[src/rtl/siso_shift_ctrl_pkg.sv]
// Shared types and width helpers for the SISO shift-register sequencer.
package siso_shift_ctrl_pkg;

  typedef enum logic [1:0] {
    S_IDLE  = 2'd0,
    S_LOAD  = 2'd1,
    S_SHIFT = 2'd2,
    S_GAP   = 2'd3
  } state_t;

  // Bits needed to hold 0..max_val, never less than one.
  function automatic int cnt_width(input int max_val);
    int w;
    w = $clog2(max_val + 1);
    return (w < 1) ? 1 : w;
  endfunction

endpackage

[src/rtl/siso_shift_ctrl_cnt.sv]
// Loadable up-counter with synchronous clear, count enable and terminal-count compare.
module siso_shift_ctrl_cnt #(
  parameter int W = 2
) (
  input  logic         clk,
  input  logic         rst,
  input  logic         clr,
  input  logic         ld,
  input  logic [W-1:0] ld_val,
  input  logic         en,
  input  logic [W-1:0] term,
  output logic [W-1:0] q,
  output logic         tc
);

  always_ff @(posedge clk) begin
    if (rst || clr) begin
      q <= '0;
    end else if (ld) begin
      q <= ld_val;
    end else if (en) begin
      q <= q + W'(1);
    end
  end

  assign tc = (q == term);

endmodule

[src/rtl/siso_shift_ctrl.sv]
// Sequencer feeding a SISO shift register: one load cycle, WIDTH enable cycles, done pulse, GAP idle cycles.
// Optional SISO_SHIFT_PAUSE_EN adds a pause input that freezes the shift sequence.
module siso_shift_ctrl
  import siso_shift_ctrl_pkg::*;
#(
  parameter  int WIDTH = 4,
  parameter  int GAP   = 1,
  localparam int CW    = cnt_width(WIDTH),
  localparam int GW    = cnt_width(GAP)
) (
  input  logic             clk,
  input  logic             areset,
`ifdef SISO_SHIFT_PAUSE_EN
  input  logic             pause,
`endif
  input  logic             in_valid,
  output logic             in_ready,
  input  logic [WIDTH-1:0] in_data,
  output logic             sr_load,
  output logic             sr_ena,
  output logic [WIDTH-1:0] sr_data,
  output logic             busy,
  output logic             done,
  output logic [CW-1:0]    shift_cnt
);

  localparam int GAP_TERM = (GAP > 0) ? GAP - 1 : 0;

  state_t           state;
  state_t           state_nxt;
  logic [WIDTH-1:0] hold;
  logic             done_q;
  logic             advance;
  logic             take;
  logic             last_shift;
  logic [CW-1:0]    cnt;
  logic             cnt_tc;
  logic [GW-1:0]    gap_cnt_unused;
  logic             gap_tc;

`ifdef SISO_SHIFT_PAUSE_EN
  assign advance = ~pause;
`else
  assign advance = 1'b1;
`endif

  assign take       = (state == S_IDLE) && in_valid;
  assign last_shift = (state == S_SHIFT) && advance && cnt_tc;

  always_ff @(posedge clk) begin
    if (areset) begin
      state  <= S_IDLE;
      hold   <= '0;
      done_q <= 1'b0;
    end else begin
      state  <= state_nxt;
      done_q <= last_shift;
      if (take) begin
        hold <= in_data;
      end
    end
  end

  always_comb begin
    state_nxt = state;
    unique case (state)
      S_IDLE:  if (in_valid) state_nxt = S_LOAD;
      S_LOAD:  state_nxt = S_SHIFT;
      S_SHIFT: if (last_shift) state_nxt = (GAP > 0) ? S_GAP : S_IDLE;
      S_GAP:   if (gap_tc) state_nxt = S_IDLE;
      default: state_nxt = S_IDLE;
    endcase
  end

  // Shift count reads WIDTH during the done cycle and clears as that cycle ends.
  siso_shift_ctrl_cnt #(.W(CW)) u_shift_cnt (
    .clk    (clk),
    .rst    (areset),
    .clr    (done_q),
    .ld     (1'b0),
    .ld_val ('0),
    .en     ((state == S_SHIFT) && advance),
    .term   (CW'(WIDTH - 1)),
    .q      (cnt),
    .tc     (cnt_tc)
  );

  siso_shift_ctrl_cnt #(.W(GW)) u_gap_cnt (
    .clk    (clk),
    .rst    (areset),
    .clr    ((state == S_GAP) && gap_tc),
    .ld     (1'b0),
    .ld_val ('0),
    .en     (state == S_GAP),
    .term   (GW'(GAP_TERM)),
    .q      (gap_cnt_unused),
    .tc     (gap_tc)
  );

  assign in_ready  = (state == S_IDLE) && !areset;
  assign sr_load   = (state == S_LOAD);
  assign sr_ena    = (state == S_SHIFT) && advance;
  assign sr_data   = hold;
  assign busy      = (state != S_IDLE);
  assign done      = done_q;
  assign shift_cnt = cnt;

endmodule
[config.mk]
export PLATFORM = ihp-sg13g2
export DESIGN_NAME = siso_shift_ctrl
export DESIGN_NICKNAME = d
export VERILOG_FILES = /design/src/rtl/siso_shift_ctrl_pkg.sv /design/src/rtl/siso_shift_ctrl_cnt.sv /design/src/rtl/siso_shift_ctrl.sv
export SDC_FILE = /design/constraint.sdc
export NUM_CORES = 1
export LEC_CHECK = 0
export BUFFER_PORTS_ARGS = -buffer_cell sg13g2_buf_2
export CAP_MARGIN = 20
export CORE_AREA = 25 25 88 91
export DETAILED_ROUTE_END_ITERATION = 8
export DIE_AREA = 0 0 113 116
export GPL_TIMING_DRIVEN = 0
export PLACE_DENSITY_LB_ADDON = 0.3
export SYNTH_ARGS = -nofsm -noshare
export SYNTH_HDL_FRONTEND = slang
export SYNTH_SLANG_ARGS = --single-unit
[constraint.sdc]
create_clock -name clk -period 0.9 [get_ports clk]
set_clock_uncertainty 0.2 [all_clocks]
set_input_delay 0.18 -clock clk [delete_from_list [all_inputs] [get_ports clk]]
set_output_delay 0.18 -clock clk [all_outputs]
set_load 0.02 [all_outputs]
==> flow_summary.yaml, run 1 <==
clocking:
  cts_htree_levels: 1
  tritoncts.num_buffers: 3
  worst_skew_pair.late_latency_ns: 0.17
  clock-sinks: 11
  tritoncts: "built"
  clk_path_buf_depth: 2
  clockRootBuffer: "sg13g2_buf_2"
  clkSlewWorstSetupHoldPaths_ns: 0.07
routing:
  drc: 0
  wl_per_cell_um: 21.13
  postRouteAntennaNets: 0
  routed_wirelength_um: 2134
  via_density: 4.554
  drt_pass1_iterations: 4
  drt_iter0_drc: 39
  detailroute.via_count: 460
sta:
  timing.max_slew.rel_slack_pct: 93.25
  worst_slack_ns: -0.1617
  fmax_mhz: 941.9
  setup_total_negative_slack_ns: -1.323
  fanout_violations: 0
  finalSetupViolations: 13
  final_hold_viol_count: 0
  fin_crit_sh_pct: 118.0
  rsz0062_at_grt: "true"
  worst-slew-pin-transition_ns: 0.1693
  period_needed_ns: 1.062
  timing_max_transition_violations_final: 0
global_routing:
  grt_pass1_vias: 494
  grt_use_metal3_pct: 4.171
  grt.metal2_usage_pct: 4.887
  number_of_antenna_violations_at_the_first_check_in_global_routing: 0
  first_pass_grt_wire_length_um: 3168
  globalRouteOverflowTotal: 0
  grt_usage_pct: 2.254
  global_route_metal4_utilization_pct: 0
  grt_max_degree: 9
  grt-busiest-layer: "Metal2"
die:
  number_of_top_level_pins: 19
  die_ht_um: 116
  dieWidth_um: 113
  floorplan.tapcells: 0
  fp.coreArea_um2: 4010
  die_area_um2: 13110
  start_util_pct: 21.99
  rows: 17
synthesis:
  ys_seq_elements: 11
  synthMostInstantiatedCell: "sg13g2_dfrbpq_1"
  synth_flop_cell: "sg13g2_dfrbpq_1"
  ys_seq_area_share_pct: 61.11
  synth.largest_area_cell: "sg13g2_dfrbpq_1"
  postSynthCellCount: 49
  synthesis.area_per_instance_um2: 18.00
  synth_area_um2: 881.8
  yosysWarnings: 1
  synth_compound_area_share_pct: 13.58
  synth_commonest_cells: "11 x sg13g2_dfrbpq_1, 7 x sg13g2_a21oi_1, 5 x sg13g2_o21ai_1, 4 x sg13g2_nand3_1, 4 x sg13g2_nor2_1"
  synth_largest_type_area_fraction_pct: 61.11
  synth.top_cells.by_area: "sg13g2_dfrbpq_1 61%, sg13g2_a21oi_1 7.2%, sg13g2_o21ai_1 5.1%"
  combinational_family_with_the_most_area_after_synthesis: "simple AND/OR/NAND/NOR gates"
  synth_xor_xnor_area_share_pct: 3.292
  yosys-mux-area-fraction_pct: 0
  synthDistinctLibCells: 19
  fraction_of_the_mapped_netlist_area_in_simple_logic_gates_pct: 17.70
job:
  cap_viol_max_count: 0
power:
  p_int_uw: 838.0
  power.switching_fraction_pct: 19.16
  net_switching_power_uw: 198.6
  clk_pwr_share_pct: 17.3
  power.ir.vdd_worst_uv: 5533
  comb_power_share_pct: 15.6
  pwr-share-seq_pct: 67.1
  leakage_uw: 0.1686
  power.density_cell_area_nw_per_um2: 742.1
critical_path:
  path_common_cell: "sg13g2_nor2_2"
  required_ns: 0.52
  startpoint_type: "register"
  path_cells: "nor2_2 > inv_4 > nor2_2 > buf_8"
  critical-path-slowest-cell: "sg13g2_dfrbpq_2"
  cp-end-kind: "primary output"
  timing.critical_path.fanout_max: 5
  rr_worst_depth: 7
  reg2reg_slack_ns: -0.14
  critical_path_arrival_ns: 0.68
  timing.rr.start: "state[1]"
  setup.worst_path.class: "reg -> out"
  worst_path_max_stage_delay_ns: 0.21
  r2r_end: "sr_data[1]"
hold_path:
  worst_hold_path_type: "in -> reg"
  endpoint_of_the_worst_hold_timing_path: "sr_data[3]"
  worstHoldStart: "in_valid"
  cell_count_of_the_worst_hold_path: 3
place:
  hpwlAfterDp_um: 1511
  io_buffer_count: 17
  postPlaceCellArea_um2: 1125
  dpl.cell_count: 77
  dp_slack_ns: -0.09815
  gp_routability_congestion: 0.5113
status:
  run_status: "finished with violations"
  violations: "setup timing"
finish:
  post_route_cells_drive_above_1_share_pct: 33.66
  flow.area_growth_from_synthesis_pct: 58.44
  finish.cell_count_without_fillers: 101
  insertedDiodeCount: 0
  design_area_um2: 1397
  num-nets-final: 109
[metal layers]
metal / part of all wire [%] / wire length (µm)
Metal2: 51 / 1087
Metal3: 49 / 1047
Metal4: 0 / 0
Metal5: 0 / 0
[flip-flops by register name, summed over array words and instances, names as in the netlist]
name / flops
sr_data: 4
state: 2
u_shift_cnt.q: 3
done: 1
u_gap_cnt.q: 1
[critical path: cells and delay by family (launching register included)]
family,cells,cell delay [ns]
flops,1,0.21
simple gates,2,0.15
buf+inv,2,0.14
[per-stage QoR]
step / utilization [%] / hold slack (ns) / power [µW]
4_1_cts: 33.35 / 0.01626 / 1033
6_report: 34.84 / 0.02173 / 1037
3_5_place_dp: 28.05 / 0.09058 / 815.2
2_1_floorplan: - / 0.06863 / 769.4
3_3_place_gp: 27.87 / 0.08204 / 812.7
5_1_grt: 34.84 / 0.01812 / 1086
[area by class of cell]
| cell class | instances | area (µm²) |
|---|---|---|
| Timing Repair Buffer | 38 | 384.7 |
| Inverter | 4 | 27.22 |
| Buffer | 1 | 7.258 |
| Clock buffer | 3 | 27.22 |
| Tie cell | 11 | 79.83 |
| Sequential cell | 11 | 549.8 |
| Multi-Input combinational cell | 32 | 315.7 |
| Clock inverter | 1 | 5.443 |
| Fill cell | 275 | 2613 |
[cell families (layout without fill, tap and decap cells)]
group	after synthesis	in the layout
xor+xnor	2	2
compound gates	13	13
flops	11	11
simple gates	17	17
buf+inv	5	47
other cells	1	11
[power groups by stage]
stage	sequential [µW]	clock [µW]	combinational (µW)
2_1_floorplan	715	0	54.7
3_3_place_gp	707	0	106
3_5_place_dp	708	0	107
4_1_cts	694	190	149
5_1_grt	695	214	177
6_report	696	180	161
[timing repair]
action,in CTS,in global routing
gates resized for setup,7,6
pin swaps,3,2
setup endpoints to repair,12,21
hold buffers,5,0
hold endpoints to repair,6,0
setup buffers,8,7
[how the worst max path moves through the flow]
| stage | start | end | slack [ns] | cells past startpoint |
|---|---|---|---|---|
| floorplan | state[0] | state[0] | -0.009 | 3 |
| global placement | state[1] | in_ready | -0.10 | 4 |
| detailed placement | areset | in_ready | -0.1 | 4 |
| CTS | state[0] | in_ready | -0.17 | 4 |
| global route | state[1] | in_ready | -0.21 | 4 |
| finish | state[1] | in_ready | -0.16 | 4 |
[layout by cell type (no fill, tap or decap), drive strengths merged, types with 2 or more instances in the layout]
cell	Yosys	final
nor2b	2	2
dlygate4sd3	0	4
nor2	5	5
inv	4	5
a21oi	7	7
xnor2	2	2
nand3	4	4
dfrbpq	11	11
buf	1	37
o21ai	5	5
tiehi	1	11
Power figures use the tool's default switching activity.
==> inputs of run 2 (changes only) <==
--- a/config.mk
+++ b/config.mk
@@ -13,4 +13,5 @@
 export GPL_TIMING_DRIVEN = 0
 export PLACE_DENSITY_LB_ADDON = 0.3
+export SKIP_CTS_REPAIR_TIMING = 1
 export SYNTH_ARGS = -nofsm -noshare
 export SYNTH_HDL_FRONTEND = slang
==> constraint.sdc (replaced) <==
create_clock -name clk -period 0.9 [get_ports clk]
set_clock_uncertainty 0.2 [all_clocks]
set_input_delay 0.18 -clock clk [delete_from_list [all_inputs] [get_ports clk]]
set_output_delay 0.18 -clock clk [all_outputs]
set_load 0.1 [all_outputs]
==> run 2 against run 1 <==
  * The flow finishes with violations (hold timing, setup timing)
  * Highest routed layer unchanged
  * Sequential share of layout area shrank 4.8 points
  * Via count shrank 2.0%
  * Power grew 14%
==> flow_summary.yaml, run 2 (synthesis gave the netlist of run 1 again) <==
status:
  run_status: "finished with violations"
  violations: "hold timing, setup timing"
global_routing:
  first_pass_grt_wire_length_um: 2714
  globalRouteOverflowTotal: 0
  grt_pass1_vias: 433
  grt_usage_pct: 1.988
  grt_max_degree: 9
  number_of_antenna_violations_at_the_first_check_in_global_routing: 0
place:
  io_buffer_count: 17
  gp_routability_congestion: 0.5005
  dpl.cell_count: 77
  postPlaceCellArea_um2: 1145
critical_path:
  cp-end-kind: "primary output"
  r2r_end: "sr_data[1]"
  timing.critical_path.from: "state[0]"
  worst_path_max_stage_delay_ns: 0.21
  critical_path_arrival_ns: 0.76
  rr_worst_depth: 7
  critical-path-slowest-cell: "sg13g2_dfrbpq_2"
  path_cells: "nor2_2 > inv_8 > buf_2 > buf_16"
  required_ns: 0.52
  timing.rr.start: "state[0]"
  startpoint_type: "register"
  reg2reg_slack_ns: -0.21
  setup.worst_path.class: "reg -> out"
  timing.critical_path.fanout_max: 4
  cp_capture_point: "busy"
hold_path:
  worst_hold_path_type: "in -> reg"
routing:
  via_density: 4.379
  detailroute.via_count: 451
  postRouteAntennaNets: 0
  drt_pass1_iterations: 2
  wl_per_cell_um: 19.50
  drc: 0
  drt_iter0_drc: 11
  routed_wirelength_um: 2008
finish:
  leading_cell_type_in_the_layout_fill_and_taps_excluded: "sg13g2_buf_1"
  filler_cell_count: 273
  finish.cell_count_without_fillers: 103
  max_ffs_per_register: 4
  flow.area_growth_from_synthesis_pct: 81.48
  layout.cells.most_common_list: "19 x sg13g2_buf_1, 11 x sg13g2_tiehi, 10 x sg13g2_buf_8"
  design_area_um2: 1600
  insertedDiodeCount: 0
  post_route_cells_drive_above_1_share_pct: 33.01
  num-nets-final: 111
sta:
  worst-slew-pin-transition_ns: 0.1555
  fin_crit_sh_pct: 126.8
  final_hold_viol_count: 1
  fanout_violations: 0
  timing_max_transition_violations_final: 0
  fmax_mhz: 876.5
  worst_slack_ns: -0.2409
  period_needed_ns: 1.141
  rsz0062_at_grt: "true"
  timing.max_slew.rel_slack_pct: 93.80
  whs_ns: -0.006894
  finalSetupViolations: 15
die:
  fp.coreArea_um2: 4010
  die_area_um2: 13110
  rows: 17
  floorplan.tapcells: 0
  die_ht_um: 116
  dieWidth_um: 113
  start_util_pct: 21.99
  number_of_top_level_pins: 19
clocking:
  clockRootBuffer: "sg13g2_buf_2"
  worst_skew_pair.late_latency_ns: 0.17
  tritoncts.num_buffers: 3
  clkSlewWorstSetupHoldPaths_ns: 0.07
  tritoncts: "built"
  clk_path_buf_depth: 2
  clock-sinks: 11
  cts_htree_levels: 1
power:
  leakage_uw: 0.1621
  total_power_uw: 1180
  power.ir.vdd_worst_uv: 3772
  power.density_cell_area_nw_per_um2: 737.6
job:
  cap_viol_max_count: 0
==> run 2: cell count changes in the layout (fill, tap and decap cells not counted), moves of 2 or more <==
cell,change
sg13g2_buf_1,+5
sg13g2_dfrbpq_1,-2
sg13g2_dfrbpq_2,+2
sg13g2_buf_8,+8
sg13g2_buf_2,-12
sg13g2_buf_16,+2
==> run 2: power breakdown <==
part	total [µW]	internal [µW]	switching, µW
clock	178	70.1	107
combinational	301	129	171
sequential	702	688	13.9
total	1180	888	293
==> run 2: per-stage QoR <==
stage | setup slack [ns] | utilization, % | hold WS, ns | setup TNS [ns]
2_1_floorplan | -0.2869 | - | 0.06859 | -1.360
3_5_place_dp | -0.2052 | 28.55 | 0.08306 | -0.8048
6_report | -0.2409 | 39.91 | -0.006894 | -2.184
5_1_grt | -0.2966 | 39.91 | 0.005931 | -3.138
3_3_place_gp | -0.2058 | 28.37 | 0.08215 | -0.6212
4_1_cts | -0.4234 | 29.37 | -0.04524 | -2.407
==> run 2: metal layers <==
layer | GRT usage (%) | wire (µm) | up-vias
Metal3 | 3.835 | 969 | 0
Metal1 | - | - | 270
Metal5 | 0 | 0 | -
Metal2 | 4.114 | 1038 | 181
Metal4 | 0 | 0 | 0
==> run 2: cell type report <==
class,instances,area (µm²),area share (%)
Buffer,1,7.258,0.4535
Clock buffer,3,27.22,1.701
Clock inverter,1,5.443,0.3401
Inverter,4,34.47,2.154
Multi-Input combinational cell,32,315.7,19.73
Sequential cell,11,553.4,34.58
Tie cell,11,79.83,4.989
Timing Repair Buffer,40,577.0,36.05
==> run 2: how the worst min path moves through the flow <==
| stage | to | start | cells after the start |
|---|---|---|---|
| after floorplan | u_gap_cnt.q | u_gap_cnt.q | 2 |
| after global placement | u_gap_cnt.q | u_gap_cnt.q | 2 |
| after detailed placement | u_gap_cnt.q | u_gap_cnt.q | 2 |
| after CTS | done | areset | 2 |
| after global routing | sr_data[0] | in_data[0] | 3 |
| final | sr_data[0] | in_data[0] | 3 |
==> run 2: worst max-delay path, delay by kind of cell, from the launching register on <==
family | cells | cell delay (ns)
flops | 1 | 0.21
buf+inv | 3 | 0.24
simple gates | 1 | 0.13
